This design was run with a modified .lib file in place of the original IHP SG13G2 PDK's. Gate delays, capacitances and power were changed (see the excerpt below), so these are not the results of the original IHP SG13G2. The PDK's .lef, .gds and wire RC files are unchanged.

<file path="src/rtl/exec_pkg.sv">
// exec_pkg: shared opcode, state and register/status index definitions for exec_unit
package exec_pkg;
  typedef enum logic [3:0] {
    OP_ADD = 4'd0,
    OP_SUB = 4'd1,
    OP_AND = 4'd2,
    OP_OR  = 4'd3,
    OP_XOR = 4'd4,
    OP_SHL = 4'd5,
    OP_SHR = 4'd6,
    OP_SAR = 4'd7,
    OP_MUL = 4'd8,
    OP_CMP = 4'd9
  } op_t;
  typedef enum logic [2:0] {S_IDLE, S_MULT, S_WB, S_FZ, S_FC, S_FN} state_t;
  localparam logic [1:0] SR_Z = 2'd1;
  localparam logic [1:0] SR_C = 2'd2;
  localparam logic [1:0] SR_N = 2'd3;
  localparam logic [4:0] R_ZERO = 5'd0;
  localparam logic [4:0] R_SR   = 5'd1;
  localparam logic [4:0] R_PC   = 5'd2;
endpackage

</file>
<file path="src/rtl/exec_unit_mul_iter.sv">
// mul_iter: iterative shift-add multiplier, final product presented combinationally with valid
module mul_iter #(
  parameter int MUL_CYCLES = 32
) (
  input  logic        clk,
  input  logic        rst,
  input  logic        start,
  input  logic [31:0] a,
  input  logic [31:0] b,
  output logic [31:0] lo,
  output logic        hi_nz,
  output logic        valid
);
  localparam int CW = $clog2(MUL_CYCLES + 1);
  logic [63:0] acc, mc, nxt;
  logic [31:0] mp;
  logic [CW-1:0] cnt;
  assign nxt   = acc + (mp[0] ? mc : 64'd0);
  assign lo    = nxt[31:0];
  assign hi_nz = |nxt[63:32];
  assign valid = cnt == CW'(1);
  always_ff @(posedge clk) begin
    if (rst) begin
      cnt <= '0;
    end else if (start) begin
      acc <= '0;
      mc  <= {32'd0, a};
      mp  <= b;
      cnt <= CW'(MUL_CYCLES);
    end else if (cnt != '0) begin
      acc <= nxt;
      mc  <= mc << 1;
      mp  <= mp >> 1;
      cnt <= cnt - 1'b1;
    end
  end
endmodule

</file>
<file path="src/rtl/exec_unit.sv">
// exec_unit: execute/writeback stage computing ALU/shift/multiply results and sequencing register and status writes
module exec_unit
  import exec_pkg::*;
#(
  parameter int MUL_CYCLES = 32
) (
  input  logic        clk,
  input  logic        rst,
  input  logic        start,
  input  logic [3:0]  op,
  input  logic [31:0] a,
  input  logic [31:0] b,
  input  logic [4:0]  dst,
  output logic [31:0] din,
  output logic [4:0]  csel,
  output logic        c_we,
  output logic        sr_in,
  output logic [1:0]  sr_sel,
  output logic        sr_we,
  output logic        busy,
  output logic        done
);
  state_t state;
  logic [4:0] rdst, sh;
  logic rfl, fc, alu_c, mhi, mvalid, accept;
  logic [32:0] add_w, shl_w, shr_w, sar_w;
  logic [31:0] alu_r, mlo;
  assign sh     = b[4:0];
  assign accept = start && state == S_IDLE;
  assign add_w  = {1'b0, a} + {1'b0, b};
  assign shl_w  = {1'b0, a} << sh;
  assign shr_w  = {a, 1'b0} >> sh;
  assign sar_w  = $signed({a, 1'b0}) >>> sh;
  always_comb begin
    alu_r = add_w[31:0];
    alu_c = 1'b0;
    case (op)
      OP_ADD: alu_c = add_w[32];
      OP_SUB, OP_CMP: begin
        alu_r = a - b;
        alu_c = a < b;
      end
      OP_AND: alu_r = a & b;
      OP_OR:  alu_r = a | b;
      OP_XOR: alu_r = a ^ b;
      OP_SHL: {alu_c, alu_r} = shl_w;
      OP_SHR: {alu_r, alu_c} = shr_w;
      OP_SAR: {alu_r, alu_c} = sar_w;
      default: ;
    endcase
  end
  mul_iter #(.MUL_CYCLES(MUL_CYCLES)) u_mul (
    .clk   (clk),
    .rst   (rst),
    .start (accept && op == OP_MUL),
    .a     (a),
    .b     (b),
    .lo    (mlo),
    .hi_nz (mhi),
    .valid (mvalid)
  );
  always_ff @(posedge clk) begin
    if (rst) begin
      state  <= S_IDLE;
      din    <= '0;
      csel   <= '0;
      c_we   <= 1'b0;
      sr_in  <= 1'b0;
      sr_sel <= SR_Z;
      sr_we  <= 1'b0;
      busy   <= 1'b0;
      done   <= 1'b0;
      rdst   <= '0;
      rfl    <= 1'b0;
      fc     <= 1'b0;
    end else begin
      case (state)
        S_IDLE: if (start) begin
          busy  <= 1'b1;
          rdst  <= dst;
          rfl   <= (op <= OP_CMP);
          state <= op == OP_MUL ? S_MULT : S_WB;
          c_we  <= op < OP_MUL && dst > R_PC;
          din   <= alu_r;
          csel  <= dst;
          fc    <= alu_c;
        end
        S_MULT: if (mvalid) begin
          state <= S_WB;
          c_we  <= rdst > R_PC;
          din   <= mlo;
          fc    <= mhi;
        end
        S_WB: begin
          state  <= S_FZ;
          c_we   <= 1'b0;
          sr_we  <= rfl;
          sr_sel <= SR_Z;
          sr_in  <= din == '0;
        end
        S_FZ: begin
          state  <= S_FC;
          sr_sel <= SR_C;
          sr_in  <= fc;
        end
        S_FC: begin
          state  <= S_FN;
          sr_sel <= SR_N;
          sr_in  <= din[31];
          done   <= 1'b1;
        end
        S_FN: begin
          state <= S_IDLE;
          sr_we <= 1'b0;
          done  <= 1'b0;
          busy  <= 1'b0;
        end
        default: state <= S_IDLE;
      endcase
    end
  end
endmodule

</file>
<file path="config.mk">
export PLATFORM = ihp-sg13g2
export DESIGN_NAME = exec_unit
export DESIGN_NICKNAME = d
export VERILOG_FILES = /design/src/rtl/exec_pkg.sv /design/src/rtl/exec_unit_mul_iter.sv /design/src/rtl/exec_unit.sv
export SDC_FILE = /design/constraint.sdc
export NUM_CORES = 1
export LEC_CHECK = 0
export BUFFER_PORTS_ARGS = -buffer_cell sg13g2_buf_1
export CORE_MARGIN = 25
export CORE_UTILIZATION = 55
export DETAILED_ROUTE_END_ITERATION = 10
export LIB_FILES = /design/modified/sg13g2_stdcell_typ_1p20V_25C.lib
export PLACE_DENSITY = 0.78
export SYNTH_ARGS = -nofsm -noshare
export SYNTH_HDL_FRONTEND = slang
export SYNTH_SLANG_ARGS = --single-unit
</file>
<file path="constraint.sdc">
create_clock -name clk -period 4.45 [get_ports clk]
set_input_delay 0.2225 -clock clk [delete_from_list [all_inputs] [get_ports clk]]
set_output_delay 0.2225 -clock clk [all_outputs]
set_load 0.01 [all_outputs]
</file>
<file path="ihp-sg13g2_excerpts/config.mk">
# From ihp-sg13g2/config.mk (excerpt)
# The design's config.mk overrides what is set with ?=.
export DONT_USE_CELLS += \
sg13g2_lgcp_1 \
sg13g2_sighold \
sg13g2_slgcp_1 \
sg13g2_dfrbp_2
export IO_PLACER_V ?= Metal2
export IO_PLACER_H ?= Metal3
export MIN_ROUTING_LAYER    ?= Metal2
export MAX_ROUTING_LAYER    ?= Metal5
</file>
<file path="ihp-sg13g2_excerpts/tech.lef">
# From ihp-sg13g2/lef/sg13g2_tech.lef (excerpt)
LAYER Metal2
  TYPE ROUTING ;
  DIRECTION VERTICAL ;
  PITCH 0.48 ;
  WIDTH 0.20 ;
END Metal2
LAYER Metal3
  TYPE ROUTING ;
  DIRECTION HORIZONTAL ;
  PITCH 0.42 ;
  WIDTH 0.20 ;
END Metal3
LAYER Metal4
  TYPE ROUTING ;
  DIRECTION VERTICAL ;
  PITCH 0.48 ;
  WIDTH 0.20 ;
END Metal4
LAYER Metal5
  TYPE ROUTING ;
  DIRECTION HORIZONTAL ;
  PITCH 0.42 ;
  WIDTH 0.20 ;
END Metal5
# From ihp-sg13g2/lef/sg13g2_stdcell.lef (excerpt)
SITE CoreSite
  CLASS CORE ;
  SIZE 0.48 BY 3.78 ;
END CoreSite
</file>
<file path="ihp-sg13g2_excerpts/setRC.tcl">
# From ihp-sg13g2/setRC.tcl (excerpt)
# kohm/um and pF/um, for estimates until the routed wires are extracted.
set_layer_rc -layer Metal2 -resistance 2.53519E-03 -capacitance 1.69121E-04
set_layer_rc -layer Metal3 -resistance 1.54329E-03 -capacitance 1.82832E-04
set_layer_rc -layer Metal4 -resistance 6.31424E-04 -capacitance 1.66454E-04
set_layer_rc -layer Metal5 -resistance 6.84051E-04 -capacitance 8.57431E-05
set_wire_rc -signal -resistance 2.07259E-03 -capacitance 1.73072E-04
set_wire_rc -clock -resistance 2.48603E-03 -capacitance 1.44812E-04
</file>
<file path="ihp-sg13g2_excerpts/modified/cells.lib">
/* modified .lib: these are not the original PDK's values */
/* Excerpt of the modified library that the flow read. It holds, for a selection of cell families,
   the type with the most total area after synthesis (run 1). Some cells of the worst setup path
   after synthesis (run 1) are included. Delay tables are given for some arcs of that path, cut to
   the rows and columns near its slews and loads. Of an arc's conditions, only those that set its
   delay on the path are kept. The other tables are samples, cut to their first index points. Other
   cells, attributes and tables are omitted. */
/* /design/modified/sg13g2_stdcell_typ_1p20V_25C.lib (modified) */
library (sg13g2_stdcell_typ_1p20V_25C) {
  delay_model : table_lookup;
  capacitive_load_unit (1,pf);
  leakage_power_unit : "1pW";
  time_unit : "1ns";
  voltage_unit : "1V";
  nom_voltage : 1.2;
  power_lut_template (POWER_7x7ds1) {
    variable_1 : input_transition_time;
    variable_2 : total_output_net_capacitance;
  }
  lu_table_template (TIMING_DELAY_7x7ds1) {
    variable_1 : input_net_transition;
    variable_2 : total_output_net_capacitance;
  }
  power_lut_template (passive_POWER_7x1ds1) {
    variable_1 : input_transition_time;
  }
  cell (sg13g2_a21o_1) {
    area : 12.7008;
    pin (X) {
      direction : "output";
      function : "((A1*A2)+B1)";
      max_capacitance : 0.3;
      timing () {
        related_pin : "B1";
        timing_sense : positive_unate;
        timing_type : combinational;
        when : "(A1 * !A2)";
        cell_fall (TIMING_DELAY_7x7ds1) {
          index_1 ("0.0186, 0.0966, 0.174");
          index_2 ("0.001, 0.0234");
          values ( \
            "0.104563, 0.179513", \
            "0.142158, 0.217541", \
            "0.169543, 0.246688" \
          );
        }
      }
    }
    pin (A1) {
      direction : "input";
      capacitance : 0.00241865;
    }
    pin (A2) {
      direction : "input";
      capacitance : 0.00249853;
    }
    pin (B1) {
      direction : "input";
      capacitance : 0.00234215;
    }
  }
  cell (sg13g2_a21oi_1) {
    area : 9.072;
    cell_leakage_power : 87.0025;
    pin (Y) {
      direction : "output";
      function : "!((A1*A2)+B1)";
      max_capacitance : 0.3;
    }
    pin (A1) {
      direction : "input";
      capacitance : 0.00268239;
    }
    pin (A2) {
      direction : "input";
      capacitance : 0.00271405;
    }
    pin (B1) {
      direction : "input";
      capacitance : 0.00256168;
    }
  }
  cell (sg13g2_and2_1) {
    area : 9.072;
    cell_leakage_power : 97.7031;
    pin (X) {
      direction : "output";
      function : "(A*B)";
      max_capacitance : 0.3;
    }
    pin (A) {
      direction : "input";
      capacitance : 0.00256799;
    }
    pin (B) {
      direction : "input";
      capacitance : 0.00256148;
    }
  }
  cell (sg13g2_and4_1) {
    area : 14.5152;
    pin (X) {
      direction : "output";
      function : "(A*B*C*D)";
      max_capacitance : 0.3;
      timing () {
        related_pin : "A";
        timing_sense : positive_unate;
        timing_type : combinational;
        cell_rise (TIMING_DELAY_7x7ds1) {
          index_1 ("0.0186, 0.0966, 0.174");
          index_2 ("0.001, 0.0234");
          values ( \
            "0.117196, 0.202549", \
            "0.148176, 0.234235", \
            "0.173478, 0.260482" \
          );
        }
      }
    }
    pin (A) {
      direction : "input";
      capacitance : 0.00239347;
    }
    pin (B) {
      direction : "input";
      capacitance : 0.00252075;
    }
    pin (C) {
      direction : "input";
      capacitance : 0.0025161;
    }
    pin (D) {
      direction : "input";
      capacitance : 0.00252414;
    }
  }
  cell (sg13g2_buf_1) {
    area : 7.2576;
    cell_leakage_power : 81.6346;
    pin (X) {
      direction : "output";
      function : "A";
      max_capacitance : 0.3;
    }
    pin (A) {
      direction : "input";
      capacitance : 0.0026708;
    }
  }
  cell (sg13g2_buf_2) {
    area : 9.072;
    pin (X) {
      direction : "output";
      function : "A";
      max_capacitance : 0.6;
      timing () {
        related_pin : "A";
        timing_sense : positive_unate;
        timing_type : combinational;
        cell_rise (TIMING_DELAY_7x7ds1) {
          index_1 ("0.0186, 0.0966, 0.174");
          index_2 ("0.001, 0.0468");
          values ( \
            "0.0857845, 0.193089", \
            "0.143068, 0.252026", \
            "0.180131, 0.291356" \
          );
        }
      }
    }
    pin (A) {
      direction : "input";
      capacitance : 0.00309073;
    }
  }
  cell (sg13g2_dfrbpq_1) {
    area : 48.9888;
    cell_leakage_power : 587.093;
    pin (Q) {
      direction : "output";
      function : "IQ";
      max_capacitance : 0.3;
      timing () {
        related_pin : "CLK";
        timing_sense : non_unate;
        timing_type : rising_edge;
        cell_rise (TIMING_DELAY_7x7ds1) {
          index_1 ("0.0186, 0.0966, 0.174");
          index_2 ("0.001, 0.0234");
          values ( \
            "0.203206, 0.288023", \
            "0.252048, 0.337613", \
            "0.285418, 0.370825" \
          );
        }
      }
    }
    pin (CLK) {
      direction : "input";
      capacitance : 0.00243732;
      internal_power () {
        rise_power (passive_POWER_7x1ds1) {
          index_1 ("0.0186, 0.0966, 0.174");
          values ( \
            "0.0107154, 0.0103407, 0.0103663" \
          );
        }
      }
    }
    pin (D) {
      direction : "input";
      capacitance : 0.00124927;
    }
    pin (RESET_B) {
      direction : "input";
      capacitance : 0.00447626;
    }
    ff (IQ,IQN) {
      clear : "RESET_B'";
      clocked_on : "CLK";
      next_state : "D";
    }
  }
  cell (sg13g2_inv_1) {
    area : 5.4432;
    cell_leakage_power : 47.8824;
    pin (Y) {
      direction : "output";
      function : "!(A)";
      max_capacitance : 0.3;
      timing () {
        related_pin : "A";
        timing_sense : negative_unate;
        timing_type : combinational;
        cell_rise (TIMING_DELAY_7x7ds1) {
          index_1 ("0.0186, 0.0966");
          index_2 ("0.001, 0.0234");
          values ( \
            "0.0234438, 0.0967825", \
            "0.0454101, 0.145212" \
          );
        }
      }
    }
    pin (A) {
      direction : "input";
      capacitance : 0.00338359;
    }
  }
  cell (sg13g2_mux2_1) {
    area : 18.144;
    cell_leakage_power : 162.584;
    pin (X) {
      direction : "output";
      function : "(!S*A0)+(S*A1)";
      max_capacitance : 0.3;
      timing () {
        related_pin : "A0";
        timing_sense : positive_unate;
        timing_type : combinational;
        cell_rise (TIMING_DELAY_7x7ds1) {
          index_1 ("0.0186, 0.0966");
          index_2 ("0.001, 0.0234, 0.039");
          values ( \
            "0.0894269, 0.169364, 0.21961", \
            "0.129626, 0.209939, 0.260294" \
          );
        }
      }
    }
    pin (A0) {
      direction : "input";
      capacitance : 0.00342008;
    }
    pin (A1) {
      direction : "input";
      capacitance : 0.00354807;
    }
    pin (S) {
      direction : "input";
      capacitance : 0.00621188;
    }
  }
  cell (sg13g2_nand2_1) {
    area : 7.2576;
    cell_leakage_power : 52.8096;
    pin (Y) {
      direction : "output";
      function : "!(A*B)";
      max_capacitance : 0.3;
      timing () {
        related_pin : "B";
        timing_sense : negative_unate;
        timing_type : combinational;
        cell_fall (TIMING_DELAY_7x7ds1) {
          index_1 ("0.0186, 0.0966, 0.174");
          index_2 ("0.001, 0.0234, 0.039");
          values ( \
            "0.0441767, 0.161501, 0.241742", \
            "0.0752149, 0.207976, 0.289205", \
            "0.0932037, 0.247412, 0.332643" \
          );
        }
      }
      internal_power () {
        related_pin : "B";
        rise_power (POWER_7x7ds1) {
          index_1 ("0.0186, 0.0966");
          index_2 ("0.001, 0.0234");
          values ( \
            "0.00189897, 0.0020426", \
            "0.00175046, 0.00191008" \
          );
        }
      }
    }
    pin (A) {
      direction : "input";
      capacitance : 0.00308795;
    }
    pin (B) {
      direction : "input";
      capacitance : 0.00318659;
    }
  }
  cell (sg13g2_nor2_1) {
    area : 7.2576;
    cell_leakage_power : 53.9003;
    pin (Y) {
      direction : "output";
      function : "!(A+B)";
      max_capacitance : 0.3;
      timing () {
        related_pin : "B";
        timing_sense : negative_unate;
        timing_type : combinational;
        cell_rise (TIMING_DELAY_7x7ds1) {
          index_1 ("0.0966, 0.174, 0.3294");
          index_2 ("0.001, 0.0234, 0.039");
          values ( \
            "0.089227, 0.310878, 0.448873", \
            "0.108132, 0.361767, 0.501731", \
            "0.133931, 0.451145, 0.60558" \
          );
        }
      }
    }
    pin (A) {
      direction : "input";
      capacitance : 0.00261498;
    }
    pin (B) {
      direction : "input";
      capacitance : 0.00251039;
    }
  }
  cell (sg13g2_o21ai_1) {
    area : 9.072;
    cell_leakage_power : 170.964;
    pin (Y) {
      direction : "output";
      function : "!((A1+A2)*B1)";
      max_capacitance : 0.3;
      timing () {
        related_pin : "A1";
        timing_sense : negative_unate;
        timing_type : combinational;
        cell_rise (TIMING_DELAY_7x7ds1) {
          index_1 ("0.0186, 0.0966");
          index_2 ("0.001, 0.0234");
          values ( \
            "0.0828835, 0.277297", \
            "0.118232, 0.31748" \
          );
        }
      }
      internal_power () {
        related_pin : "B1";
        rise_power (POWER_7x7ds1) {
          index_1 ("0.0186, 0.0966");
          index_2 ("0.001, 0.0234");
          values ( \
            "0.00215767, 0.00281199", \
            "0.00196227, 0.00251127" \
          );
        }
      }
    }
    pin (A1) {
      direction : "input";
      capacitance : 0.0034727;
    }
    pin (A2) {
      direction : "input";
      capacitance : 0.00344082;
    }
    pin (B1) {
      direction : "input";
      capacitance : 0.00330592;
    }
  }
  cell (sg13g2_or2_1) {
    area : 9.072;
    cell_leakage_power : 117.193;
    pin (X) {
      direction : "output";
      function : "(A+B)";
      max_capacitance : 0.3;
    }
    pin (A) {
      direction : "input";
      capacitance : 0.00209844;
    }
    pin (B) {
      direction : "input";
      capacitance : 0.00195255;
    }
  }
  cell (sg13g2_or4_1) {
    area : 14.5152;
    pin (X) {
      direction : "output";
      function : "(A+B+C+D)";
      max_capacitance : 0.3;
      timing () {
        related_pin : "C";
        timing_sense : positive_unate;
        timing_type : combinational;
        cell_rise (TIMING_DELAY_7x7ds1) {
          index_1 ("0.0966, 0.174, 0.3294");
          index_2 ("0.001, 0.0234, 0.039");
          values ( \
            "0.142849, 0.236994, 0.29772", \
            "0.179245, 0.275162, 0.335795", \
            "0.231637, 0.331596, 0.39229" \
          );
        }
      }
    }
    pin (A) {
      direction : "input";
      capacitance : 0.00219967;
    }
    pin (B) {
      direction : "input";
      capacitance : 0.00212258;
    }
    pin (C) {
      direction : "input";
      capacitance : 0.00209473;
    }
    pin (D) {
      direction : "input";
      capacitance : 0.00202495;
    }
  }
  cell (sg13g2_tiehi) {
    area : 7.2576;
    cell_leakage_power : 42.9689;
    pin (L_HI) {
      direction : "output";
      function : "1";
    }
  }
  cell (sg13g2_xnor2_1) {
    area : 14.5152;
    cell_leakage_power : 136.337;
    pin (Y) {
      direction : "output";
      function : "!(A^B)";
      max_capacitance : 0.3;
    }
    pin (A) {
      direction : "input";
      capacitance : 0.00584666;
    }
    pin (B) {
      direction : "input";
      capacitance : 0.00529184;
    }
  }
  cell (sg13g2_xor2_1) {
    area : 14.5152;
    pin (X) {
      direction : "output";
      function : "(A^B)";
      max_capacitance : 0.3;
      timing () {
        related_pin : "B";
        timing_sense : positive_unate;
        timing_type : combinational;
        when : "!A";
        cell_fall (TIMING_DELAY_7x7ds1) {
          index_1 ("0.0186, 0.0966, 0.174, 0.3294");
          index_2 ("0.001, 0.0234");
          values ( \
            "0.11497, 0.201464", \
            "0.159293, 0.247838", \
            "0.189475, 0.280248", \
            "0.232265, 0.327469" \
          );
        }
      }
    }
    pin (A) {
      direction : "input";
      capacitance : 0.00597508;
    }
    pin (B) {
      direction : "input";
      capacitance : 0.00534103;
    }
  }
}
</file>
Results with the modified .lib:
; ---- Word level (Yosys, flattened, before mapping)
; Cells that the tools add are included.
[op_classes]
addsub = 4
n_lt_le_gt_ge = 5
n_eq_ne = 17
shifts = 3
n_mux = 29
bitwise_logic = 4
reduce_logical = 23
[ops]
columns = op, count
row1 = one-hot mux 32 bit (7 select lines), 1
row2 = 2-to-1 mux 64 bit, 3
row3 = 2-to-1 mux 32 bit, 5
row4 = adder 64 bit, 1
row5 = one-hot mux 32 bit (2 select lines), 1
row6 = adder 32 x 32 -> 33 bit, 1
row7 = left shift 32 x 5 -> 33 bit, 1
row8 = right shift 33 x 5 -> 33 bit, 1
row9 = >>> shifter 33 x 5 -> 33 bit, 1
row10 = bitwise AND 32 bit, 1
row11 = logical NOT 32 bit, 1
row12 = < comparator 32 bit, 1
row13 = bitwise OR 32 bit, 1
row14 = OR reduction 32 bit, 1
row15 = subtractor 32 bit, 1
row16 = XOR 32 bit, 1
row17 = equality test 4 x 3 -> 1 bit (second input constant), 4
row18 = one-hot mux 3 bit (5 select lines), 1
row19 = 2-to-1 mux 6 bit, 2
row20 = greater-than comparator 5 x 2 -> 1 bit (second input constant), 2
row21 = nonzero test 2 bit, 5
row22 = equality test 4 x 2 -> 1 bit (second input constant), 2
row23 = equality test 4 bit (second input constant), 2
row24 = one-hot mux 1 bit (2 select lines), 4
row25 = other kinds (24), 41
[word_totals]
ff_bits = 215
in_bits = 76
wordCells = 102

; ---- Logic depth before layout (Yosys ltp)
; Gate-level depths: netlist (run 1).
[logic_depth]
word_depth = 5
mapped_depth = 26
mapped_depth_nobuf = 18

; ---- Hierarchy
; Synthesis (run 1) repeated with hierarchy kept, for this count alone.
[unflattened]
hier_cells = 4002
hier_area_um2 = 48174.1
[modules_own_cells]
columns = mod, n_inst, cells_each, area_per_inst_um2, seq_area_each_um2
row1 = mul_iter, 1, 2243, 28380.4, 8132.1
row2 = exec_unit, 1, 1759, 19793.7, 2400.5

; ---- Worst setup path before layout (run 1)
; OpenSTA, ideal clock, no wires.
[synth_timing]
path_type = register to register
startpoint = register u_mul.mp[0]
endpoint = register fc
setup_ps = 172
arrival_ps = 3903
required_ps = 4278
setup_slack_ps = 375
path_stages_with_launch = 23
period_less_slack_ps = 4075
cell_sequence = dfrbpq_1 > buf_8 > buf_4 > buf_4 > buf_8 > buf_2 > buf_2 > buf_2 > buf_4 > nand2_1 > xor2_1 > nor2_1 > nor3_1 > a21o_1 > nor4_1 > nand4_1 > nor4_1 > and4_1 > and4_1 > nand4_1 > nor4_1 > or4_1 > a21oi_1
[synth_via]
elab_chain_cells = 5
[synth_lines]
columns = element, line
row1 = start: declaration, exec_unit_mul_iter.sv:16  ; logic [31:0] mp;
row2 = start signal: assignment, exec_unit_mul_iter.sv:33  ; mp <= mp >> 1;
row3 = 2-to-1 mux 64 bit, exec_unit_mul_iter.sv:18  ; assign nxt = acc + (mp[0] ? mc : 64'd0);
row4 = adder 64 bit, exec_unit_mul_iter.sv:18
row5 = OR reduction 32 bit, exec_unit_mul_iter.sv:20  ; assign hi_nz = |nxt[63:32];
row6 = 2-to-1 mux 1 bit, exec_unit.sv:88  ; S_MULT: if (mvalid) begin
row7 = one-hot mux 1 bit (2 select lines), exec_unit.sv:77  ; case (state)
row8 = end signal: assignment, exec_unit.sv:86  ; fc <= alu_c;
row9 = end signal: assignment, exec_unit.sv:92  ; fc <= mhi;
row10 = end: declaration, exec_unit.sv:25  ; logic rfl, fc, alu_c, mhi, mvalid, accept;
; Every way passes these cells. The select of a mux whose other input is x is not followed.
; A chain may end at the register's enable or synchronous reset.

; ---- Worst setup path in the final report (run 1)
; Same ends and word-level chain as after synthesis.

; ---- Cells and area after synthesis (run 1), for the excerpt's cell types
[synth_cells_by_type]
columns = lib_cell, count, total_area_um2
row1 = dfrbpq_1, 215, 10532.6
row2 = o21ai_1, 469, 4254.8
row3 = nand2_1, 440, 3193.3
row4 = a21oi_1, 334, 3030.0
row5 = buf_1, 392, 2845.0
row6 = nor2_1, 391, 2837.7
row7 = mux2_1, 115, 2086.6
row8 = xnor2_1, 116, 1683.8
row9 = xor2_1, 91, 1320.9
row10 = a21o_1, 75, 952.6
row11 = inv_1, 174, 947.1
row12 = and2_1, 90, 816.5
row13 = or2_1, 57, 517.1
row14 = buf_2, 53, 480.8
row15 = and4_1, 14, 203.2
row16 = or4_1, 10, 145.2
row17 = tiehi, 1, 7.3
row18 = types not in the excerpt (20), 797, 8670.0
row19 = total, 3834, 44524.3

; ---- Cell delays on the worst setup path before layout (run 1)
; OpenSTA, ideal clock, no wires.
[synth_launch]
path_type = register to register
launch_clk_at_ns = 0.0000
[synth_arcs]
columns = lib_cell, arc, edges, input_transition_ns, load_cap_pF, arc_delay_ns, out_arrival_ns
row1 = dfrbpq_1, CLK to Q, rise to rise, 0.0000, 0.0103, 0.2266, 0.2266
row2 = buf_8, A to X, rise to rise, 0.0686, 0.0368, 0.1442, 0.3708
row3 = buf_4, A to X, rise to rise, 0.0516, 0.0336, 0.1764, 0.5472
row4 = buf_4, A to X, rise to rise, 0.0782, 0.0390, 0.2052, 0.7524
row5 = buf_8, A to X, rise to rise, 0.0871, 0.0310, 0.1545, 0.9069
row6 = buf_2, A to X, rise to rise, 0.0487, 0.0318, 0.1805, 1.0873
row7 = buf_2, A to X, rise to rise, 0.1155, 0.0328, 0.2283, 1.3156
row8 = buf_2, A to X, rise to rise, 0.1206, 0.0337, 0.2329, 1.5485
row9 = buf_4, A to X, rise to rise, 0.1232, 0.0327, 0.2284, 1.7768
row10 = nand2_1, B to Y, rise to fall, 0.0809, 0.0105, 0.1241, 1.9009
row11 = xor2_1, B to X, fall to fall, 0.1174, 0.0080, 0.1954, 2.0963
row12 = nor2_1, B to Y, fall to rise, 0.1260, 0.0054, 0.1418, 2.2381
row13 = nor3_1, B to Y, rise to fall, 0.1236, 0.0023, 0.1000, 2.3381
row14 = a21o_1, B1 to X, fall to fall, 0.0842, 0.0024, 0.1407, 2.4788
row15 = nor4_1, D to Y, fall to rise, 0.0319, 0.0033, 0.1582, 2.6370
row16 = nand4_1, B to Y, rise to fall, 0.1873, 0.0026, 0.1662, 2.8033
row17 = nor4_1, B to Y, fall to rise, 0.1105, 0.0026, 0.2413, 3.0446
row18 = and4_1, B to X, rise to rise, 0.1714, 0.0024, 0.1906, 3.2351
row19 = and4_1, A to X, rise to rise, 0.0400, 0.0034, 0.1347, 3.3698
row20 = nand4_1, C to Y, rise to fall, 0.0416, 0.0024, 0.1230, 3.4928
row21 = nor4_1, D to Y, fall to rise, 0.1050, 0.0021, 0.1707, 3.6635
row22 = or4_1, C to X, rise to rise, 0.1661, 0.0027, 0.1826, 3.8462
row23 = a21oi_1, A1 to Y, rise to fall, 0.0411, 0.0013, 0.0569, 3.9030
[synth_path_end]
arrival_ns = 3.9030
required_ns = 4.2779
setup_slack_ns = 0.3749

Results with the modified .lib:
==> results.yml, run 1 <==
floorplan:
  start_util: 0.561
  std_cell_rows: 74
  io_pins: 120
  core-area_um2: 79400
  die_x_um: 335
  die_area_um2: 112000
  taps: 0
  die_h_um: 335
cts:
  clk_latency_ns: 0.47
  clock_path_buffers: 3
  numCtsBuffers: 32
  clock-sinks: 215
  cts_tree: "built"
  cts.root.buffer_cell: "buf_16"
  clk_pin_slew_worst_paths_ns: 0.04
  cts-htree-levels: 2
layout:
  area_growth_pct: 12.4
  drive_gt1_frac: 0.0295
  instances_no_fill: 4402
  design_area_um2: 50000
  num-fill-cells: 4494
  antenna_cells: 0
  nets: 4478
setup_path:
  crit_buf_inv: 4
  criticalPathCategory: "flop to flop"
  cp_cell_sequence: "buf_8 > nand2_1 > o21ai_1 > a221oi_1 > a22oi_1 > nor3_2 > nor2_2 > nor4_2 > a21oi_2 > o21ai_1 > nand3_1 > a221oi_1 > buf_1 > buf_1 > nand2_2 > nor3_1 > or3_1 > nor4_2 > buf_2 > or4_1 > a21oi_1"
  cp_top_family: "simple AND/OR/NAND/NOR gates"
  cp_slowest_stage_delay_ns: 0.39
  arrival_ns: 5.03
  critical_path_required_ns: 4.73
  crit_path_start_kind: "flop"
  cpMaxStageDelayCell: "a221oi_1"
  end_kind: "flop"
  path_max_fanout: 6
power:
  swShare: 0.347
  combPwrFrac: 0.401
  pwr-share-seq: 0.389
  vdd_ir_drop_max_uv: 7730
  finalPower_mw: 9.39
  clockPowerShare: 0.210
  p_sw_mw: 3.26
  p_int_mw: 6.13
  p_per_area_nw_per_um2: 188
  p_leak_nw: 1570
run_status:
  violations: "negative setup slack"
  status: "complete, but fails checks"
grt:
  grt_first_pass_wirelength_mm: 188
  grt_pass1_vias: 27617
  gr-usage-all-layers: 0.141
  antenna_found_initial: 3
  grt-ovfl-total: 0
  grt_max_degree: 9
synthesis:
  ys_types: 37
  yosys_warnings: 1
  synth_mux_area_frac: 0.0494
  postSynthCellCount: 3834
  yosysMostFrequentCell: "o21ai_1"
  synth_top_area_cell: "dfrbpq_1"
  synthesis.area_um2: 44500
  synth_area_leaders: "dfrbpq_1 24%, o21ai_1 9.6%, nand2_1 7.2%"
  synthFlopType: "dfrbpq_1"
  netlist.area_leader.share: 0.237
  yosys.area_share.simple: 0.284
  synth_comb_area_leader: "simple AND/OR/NAND/NOR gates"
  synth_compound_area_frac: 0.257
  synth_seq_area_share: 0.237
  synth_seq_cells: 215
  avgSynthCellArea_um2: 11.6
  yosys-top-cells-count: "469 x o21ai_1, 440 x nand2_1, 392 x buf_1"
  synth_xor_area_frac: 0.0675
routing:
  drtPass1Iterations: 7
  wl_metal2_mm: 53.0
  route.metal4.wl_mm: 11.6
  num_vias: 28867
  drt-initial-drc-count: 2335
  route.metal3.wl_mm: 58.2
  wl_per_cell_um: 28.1
  top_layer_used: "Metal5"
  wirelength_mm: 124
  drc: 0
  viasPerCell: 6.56
  ant_nets: 0
sta:
  maxSlewViolCount: 0
  slew_headroom: 0.695
  finalCritPeriodShare: 1.07
  setup_viol: 3
  min_period_ns: 4.74
  skew_ns: 0.0237
  holdWs_ns: 0.131
  drv_fanout: 0
  worstMarginPinSlew_ns: 0.764
  rsz0062_at_grt: "yes"
  hold_viol_final: 0
  fin_ws_ns: -0.292
  fmax_mhz: 211
placed_design:
  dp_hpwl_mm: 103
  placed_cells: 4349
  post-place-ws_ns: -0.646
  io_buffers: 119
  placed_area_um2: 48200
  gp_congestion: 0.635
min_path:
  hp-class: "primary input to flop"
flow_run:
  maxCapViolCount: 0
[cell usage in the layout (no fill, tap or decap), drive strengths merged, types with 91 or more instances in the layout]
| master | instances |
|---|---|
| nor3 | 93 |
| nor2 | 394 |
| buf | 816 |
| nand3 | 137 |
| mux2 | 115 |
| a22oi | 172 |
| dfrbpq | 215 |
| xnor2 | 116 |
| a21oi | 335 |
| tiehi | 215 |
| xor2 | 91 |
| o21ai | 469 |
| inv | 176 |
| nand2 | 443 |
| nor2b | 94 |
| a221oi | 91 |
[cell type report]
type	count	area (µm²)	area share
clock buffer	34	1500	0.0301
multi-input combinational	2975	29400	0.588
tie	215	1560	0.0312
inverter	176	962	0.0192
timing repair buffer	787	6040	0.121
sequential	215	10500	0.211
[logic make-up (layout without fill, tap and decap cells)]
group / count (synthesis) / in the layout
muxes: 118 / 118
DFF: 215 / 215
xor gates and xnor gates: 207 / 207
other: 1 / 215
and+or+nand+nor: 1508 / 1508
AOI/OAI and AO/OA: 1142 / 1142
buffers and inverters: 643 / 997
[worst register-to-register path, stage by stage (launching register included)]
cell	delay, ns
dfrbpq_2	0.33
buf_8	0.18
nand2_1	0.06
o21ai_1	0.12
a221oi_1	0.28
a22oi_1	0.17
nor3_2	0.30
nor2_2	0.14
nor4_2	0.38
a21oi_2	0.27
o21ai_1	0.26
nand3_1	0.16
a221oi_1	0.39
buf_1	0.25
buf_1	0.18
nand2_2	0.10
nor3_1	0.23
or3_1	0.20
nor4_2	0.09
buf_2	0.17
or4_1	0.23
a21oi_1	0.09
[registers in the layout, indices dropped and copies added (netlist names)]
register   flops
done           1
rfl            1
rdst           5
u_mul.cnt      6
fc             1
sr_in          1
sr_sel         2
c_we           1
state          3
sr_we          1
busy           1
u_mul.acc     64
u_mul.mp      32
din           32
u_mul.mc      64
[worst paths after layout]
| kind | start | end | slack [ns] | cells past startpoint |
|---|---|---|---|---|
| hold reg to reg | u_mul.mp[21] | u_mul.mp[21] | 0.38 | 2 |
| hold / removal | rst | c_we | 0.13 | 2 |
| setup / recovery | u_mul.mp[0] | fc | -0.29 | 21 |
| setup reg to reg | u_mul.mp[0] | fc | -0.29 | 21 |
[per-stage QoR]
| step | utilization | setup TNS (ns) |
|---|---|---|
| floorplan | - | 0 |
| global placement | 0.607 | -0.915 |
| detailed placement | 0.607 | -1.36 |
| CTS | 0.629 | -0.244 |
| global route | 0.631 | -1.46 |
| finish | 0.631 | -0.384 |
[repair_timing]
action,4_1_cts,5_1_grt
hold buffers,5,0
pin swaps,18,30
gates resized for setup,14,12
setup buffers,5,11
endpoints found under the setup margin,2,8
hold endpoints to repair,5,0
[power by group through the flow]
stage,logic (mW),registers (mW),clock network (mW)
global route,4.10,3.71,2.06
global placement,3.55,3.67,0
detailed placement,3.62,3.68,0
finish,3.76,3.66,1.97
floorplan,2.67,3.41,0
CTS,3.67,3.65,1.98
[routing by layer]
layer,GRT usage,vias up
Metal1,-,14188
Metal2,0.313,13157
Metal3,0.239,1454
Metal4,0.0161,68
Metal5,0.00140,-
(Power assumes the default switching activity.)
==> inputs of run 2 (changes only) <==
PLACE_DENSITY = unset   (was 0.78)
PLACE_DENSITY_LB_ADDON = 0.12   (was unset)
Results with the modified .lib:
==> run 2 against run 1 <==
The flow still finishes with violations (negative setup slack); clock skew fell by 0.0089 ns; utilization barely moved; via count rose by 2.8%; die area did not move; worst setup slack got worse by 0.15 ns; power rose by 0.91%; clock-buffer cell count did not move; critical path type unchanged.
==> results.yml, run 2 (synthesis gave the netlist of run 1 again) <==
sta:
  finalCritPeriodShare: 1.10
  min_period_ns: 4.89
  maxSlewViolCount: 0
  drv_fanout: 0
  holdWs_ns: 0.115
  worstMarginPinSlew_ns: 0.724
  setup_viol: 3
  skew_ns: 0.0149
  fmax_mhz: 205
  slew_headroom: 0.711
  rsz0062_at_grt: "yes"
  fin_ws_ns: -0.439
  hold_viol_final: 0
layout:
  multi_input_area_um2: 29500
  nets: 4481
  largestRegisters: "u_mul.acc (64), u_mul.mc (64)"
  drive_gt1_frac: 0.0293
  antenna_cells: 0
  regArea_um2: 10500
  instances_no_fill: 4405
  num-fill-cells: 4591
  final_cell_mix: "731 x buf_1, 469 x o21ai_1, 439 x nand2_1"
  final_common_cell: "buf_1"
  area_growth_pct: 12.5
cts:
  cts.root.buffer_cell: "buf_16"
  clock_path_buffers: 3
  clk_pin_slew_worst_paths_ns: 0.04
  clk_latency_ns: 0.47
  numCtsBuffers: 32
  clock-sinks: 215
  cts-htree-levels: 2
  cts_tree: "built"
power:
  p_sw_mw: 3.33
  vdd_ir_drop_max_uv: 8350
  clockPowerShare: 0.208
  pwr-share-seq: 0.387
  p_leak_nw: 1550
  combPwrFrac: 0.405
  p_int_mw: 6.14
  p_per_area_nw_per_um2: 189
  swShare: 0.352
grt:
  gr-usage-all-layers: 0.148
  metal3_usage: 0.242
  grt-ovfl-total: 0
  grt_max_degree: 9
  use_metal2: 0.341
  antenna_found_initial: 0
  grt_busiest_layer: "Metal2"
  grt_first_pass_wirelength_mm: 195
  grt_pass1_vias: 27731
  metal4_usage: 0.0196
setup_path:
  path_max_fanout: 7
  crit_path_start_kind: "flop"
  arrival_ns: 5.19
  end_kind: "flop"
  critical_path_required_ns: 4.75
  reg2reg_slack_ns: -0.44
  criticalPathCategory: "flop to flop"
flow_run:
  maxCapViolCount: 0
routing:
  drc: 0
  wl_per_cell_um: 29.7
  num_vias: 29670
  viasPerCell: 6.74
  drtPass1Iterations: 5
  drt-initial-drc-count: 2544
  wirelength_mm: 131
  ant_nets: 0
placed_design:
  io_buffers: 119
  dp_hpwl_mm: 108
  placed_cells: 4325
  gp_congestion: 0.638
floorplan:
  die_x_um: 335
  std_cell_rows: 74
  die_area_um2: 112000
  core-area_um2: 79400
  taps: 0
  die_h_um: 335
  start_util: 0.561
  io_pins: 120
run_status:
  violations: "negative setup slack"
  status: "complete, but fails checks"
min_path:
  hp-class: "primary input to flop"
==> run 2: changes by cell type in the layout (fill, tap and decap cells not counted), moves of 3 or more <==
cell	before	now
a21oi_1	332	329
a21oi_2	3	6
buf_1	721	731
buf_2	47	41
==> run 2: layout make-up <==
type | count | share of cell area
clock buffer | 34 | 0.0300
inverter | 176 | 0.0192
multi-input combinational | 2975 | 0.589
tie | 215 | 0.0312
sequential | 215 | 0.210
timing repair buffer | 790 | 0.121
==> run 2: layer usage <==
layer	routed length, µm	part of all wire
Metal2	56600	0.43
Metal3	59800	0.46
Metal4	13900	0.11
Metal5	493	0.0038
==> run 2: path summary, 6_finish.rpt <==
kind | from | endpoint | depth (start not counted)
worst min-delay path | a[18] | u_mul.mc[18] | 4
worst max register to register | u_mul.mp[0] | fc | 22
worst max-delay path | u_mul.mp[0] | fc | 22
worst min register to register | u_mul.mp[3] | u_mul.mp[3] | 2
==> run 2: power groups by stage <==
stage	Clock [mW]	Sequential [mW]	Combinational, mW
after floorplan	0	3.41	2.67
after global placement	0	3.67	3.61
after detailed placement	0	3.69	3.67
after CTS	1.98	3.66	3.75
after global routing	2.06	3.72	4.18
final	1.97	3.67	3.84
==> run 2: stage by stage <==
step,instance area [µm²],power [mW],setup TNS (ns),setup slack [ns],util
2_1_floorplan,46100,6.08,0,0.375,-
3_3_place_gp,48000,7.28,-0.674,-0.372,0.605
3_5_place_dp,48000,7.36,-0.889,-0.466,0.605
4_1_cts,49900,9.39,-0.421,-0.204,0.629
5_1_grt,50100,9.96,-2.13,-0.641,0.631
6_report,50100,9.48,-1.12,-0.439,0.631
==> run 2: worst max-delay path, stage by stage (launching register included) <==
cell	delay, ns
dfrbpq_2	0.30
buf_8	0.18
inv_2	0.09
nor4_1	0.28
a22oi_1	0.13
a221oi_1	0.27
a21oi_2	0.20
or4_1	0.38
a21o_1	0.18
nand3_1	0.15
nand4_1	0.32
buf_2	0.27
buf_2	0.14
a22oi_1	0.10
or3_1	0.17
a21o_1	0.12
a21oi_2	0.08
xor2_1	0.25
nand4_1	0.36
nor4_2	0.32
buf_2	0.22
or4_1	0.14
a21oi_2	0.06
==> run 2: repair_timing <==
item,CTS,global route
setup buffers,35,8
pin swaps,31,31
hold endpoints to repair,5,0
hold buffers,5,0
gates resized for setup,18,18
gates cloned,0,0
setup endpoints to repair,2,9
==> inputs of run 3 (changes only) <==
ABC_AREA = 1   (was unset)
Results with the modified .lib:
==> run 3 against run 2 <==
The run still ends with negative setup slack unresolved; synthesized cell count is 16% lower; worst setup slack worse by 0.10 ns; global-route usage is 0.16 points higher; clock-buffer cell count stayed put; register-to-register slack worse by 0.10 ns; worst hold slack worse by 0.065 ns; sequential power is 7.9% higher; die area is 15% lower; final cell count is 11% lower; area after synthesis is 18% lower; combinational power is 59% higher; non-clock buffer count is 164 lower; critical path type unchanged; largest power group unchanged; highest routed layer unchanged.
==> results.yml, run 3 <==
setup_path:
  cp_slowest_stage_delay_ns: 0.32
  cpMaxStageDelayCell: "dfrbpq_2"
  crit_path_start_kind: "flop"
  criticalPathCategory: "flop to flop"
  path_max_fanout: 6
  cp_common_cell: "nand2_2"
  critical_path_required_ns: 4.83
  arrival_ns: 5.37
  end_kind: "flop"
power:
  p_per_area_nw_per_um2: 280
  vdd_ir_drop_max_uv: 14100
  finalPower_mw: 11.9
  p_leak_nw: 1220
sta:
  drv_fanout: 0
  worstMarginPinSlew_ns: 0.654
  rsz0062_at_grt: "yes"
  slew_headroom: 0.739
  fmax_mhz: 200
  hold_viol_final: 0
  maxSlewViolCount: 0
  skew_ns: 0.0170
  finalCritPeriodShare: 1.12
  min_period_ns: 4.99
  finalSetupTns_ns: -1.39
  fin_ws_ns: -0.540
  holdWs_ns: 0.0505
  setup_viol: 7
layout:
  final_cell_mix: "581 x buf_1, 484 x a21oi_1, 437 x nand2_1"
  area_growth_pct: 16.7
  antenna_cells: 0
  final_common_cell: "buf_1"
  drive_gt1_frac: 0.0736
  nets: 3987
  largestRegisters: "u_mul.acc (64), u_mul.mc (64)"
  design_area_um2: 42600
  fin_util: 0.655
  instances_no_fill: 3911
grt:
  grt_first_pass_wirelength_mm: 165
  gr-usage-all-layers: 0.150
  grt_pass1_vias: 23656
  grt-ovfl-total: 0
  antenna_found_initial: 0
  grt_max_degree: 9
cts:
  cts_tree: "built"
  cts.root.buffer_cell: "buf_8"
  clk_latency_ns: 0.56
  cts-htree-levels: 2
  clock-sinks: 215
  clk_pin_slew_worst_paths_ns: 0.05
  numCtsBuffers: 32
  clock_path_buffers: 3
synthesis:
  synth_area_leaders: "dfrbpq_1 29%, a21oi_1 12%, nand2_1 9.4%"
  synth_seq_area_share: 0.289
  synthFlopType: "dfrbpq_1"
  netlist.area_leader.share: 0.289
  yosys-top-cells-count: "487 x a21oi_1, 473 x nand2_1, 422 x nor2_1"
  ys_types: 38
  yosysMostFrequentCell: "a21oi_1"
  avgSynthCellArea_um2: 11.3
  synth_seq_cells: 215
  yosys_warnings: 1
  postSynthCellCount: 3237
  synthesis.area_um2: 36500
  synth_top_area_cell: "dfrbpq_1"
floorplan:
  die_h_um: 308
  die_x_um: 308
  io_pins: 120
  start_util: 0.561
  taps: 0
  core-area_um2: 65000
  die_area_um2: 94600
  std_cell_rows: 67
routing:
  drtPass1Iterations: 5
  drc: 0
  num_vias: 25141
  wirelength_mm: 110
  wl_per_cell_um: 28.0
  drt-initial-drc-count: 2346
  viasPerCell: 6.43
  ant_nets: 0
placed_design:
  dp_hpwl_mm: 89.7
  post-place-ws_ns: -0.504
  placed_area_um2: 40100
  io_buffers: 119
  placed_cells: 3768
  gp_congestion: 0.634
flow_run:
  maxCapViolCount: 0
min_path:
  hp-class: "primary input to flop"
run_status:
  violations: "negative setup slack"
  status: "complete, but fails checks"
run 3: cell families (layout without fill, tap and decap cells):
kind of cell,after synthesis,count (layout),share of synthesized area
AO/OA/AOI/OAI,917,917,0.240
XOR/XNOR,60,60,0.0239
buffers and inverters,587,1047,0.111
flip-flops,215,215,0.289
multiplexers,29,29,0.0144
other,1,215,0.000199
AND/OR/NAND/NOR,1428,1428,0.322
run 3: final cells by class:
type / instances / area [µm²]
Clock buffer: 34 / 1400
Fill cell: 3695 / 22500
Inverter: 387 / 2200
Multi-Input combinational cell: 2434 / 22100
Sequential cell: 215 / 10500
Tie cell: 215 / 1560
Timing Repair Buffer: 626 / 4800
run 3: final timing paths:
path	from	to	slack, ns	cells after the start
worst max-delay path	u_mul.mp[0]	fc	-0.54	47
worst min-delay path	rst	busy	0.05	2
worst max register to register	u_mul.mp[0]	fc	-0.54	47
worst min register to register	u_mul.acc[28]	u_mul.acc[28]	0.40	2
run 3: worst max-delay path: cells and delay by family, from the launching register on:
kind                   cells  cell delay [ns]
and+or+nand+nor           44             4.04
buffers and inverters      2             0.37
DFF                        1             0.32
AOI/OAI and AO/OA          1             0.07
run 3: power by group:
part           total (mW)  internal [mW]  switching, mW
combinational        6.12           2.36           3.76
sequential           3.96           3.59          0.363
clock                1.85           1.25          0.597
run 3: layer usage:
layer / wire length, µm / share of wire / global-route usage
Metal4: 13800 / 0.13 / 0.0251
Metal5: 713 / 0.0065 / 0.00178
Metal2: 49500 / 0.45 / 0.367
Metal3: 45600 / 0.42 / 0.222
run 3: repair_timing:
| action | 4_1_cts | 5_1_grt |
|---|---|---|
| endpoints found under the hold margin | 7 | 0 |
| gates resized for setup | 21 | 47 |
| setup endpoints to repair | 10 | 29 |
| hold buffers | 7 | 0 |
| pin swaps | 13 | 21 |
| setup buffers | 123 | 33 |
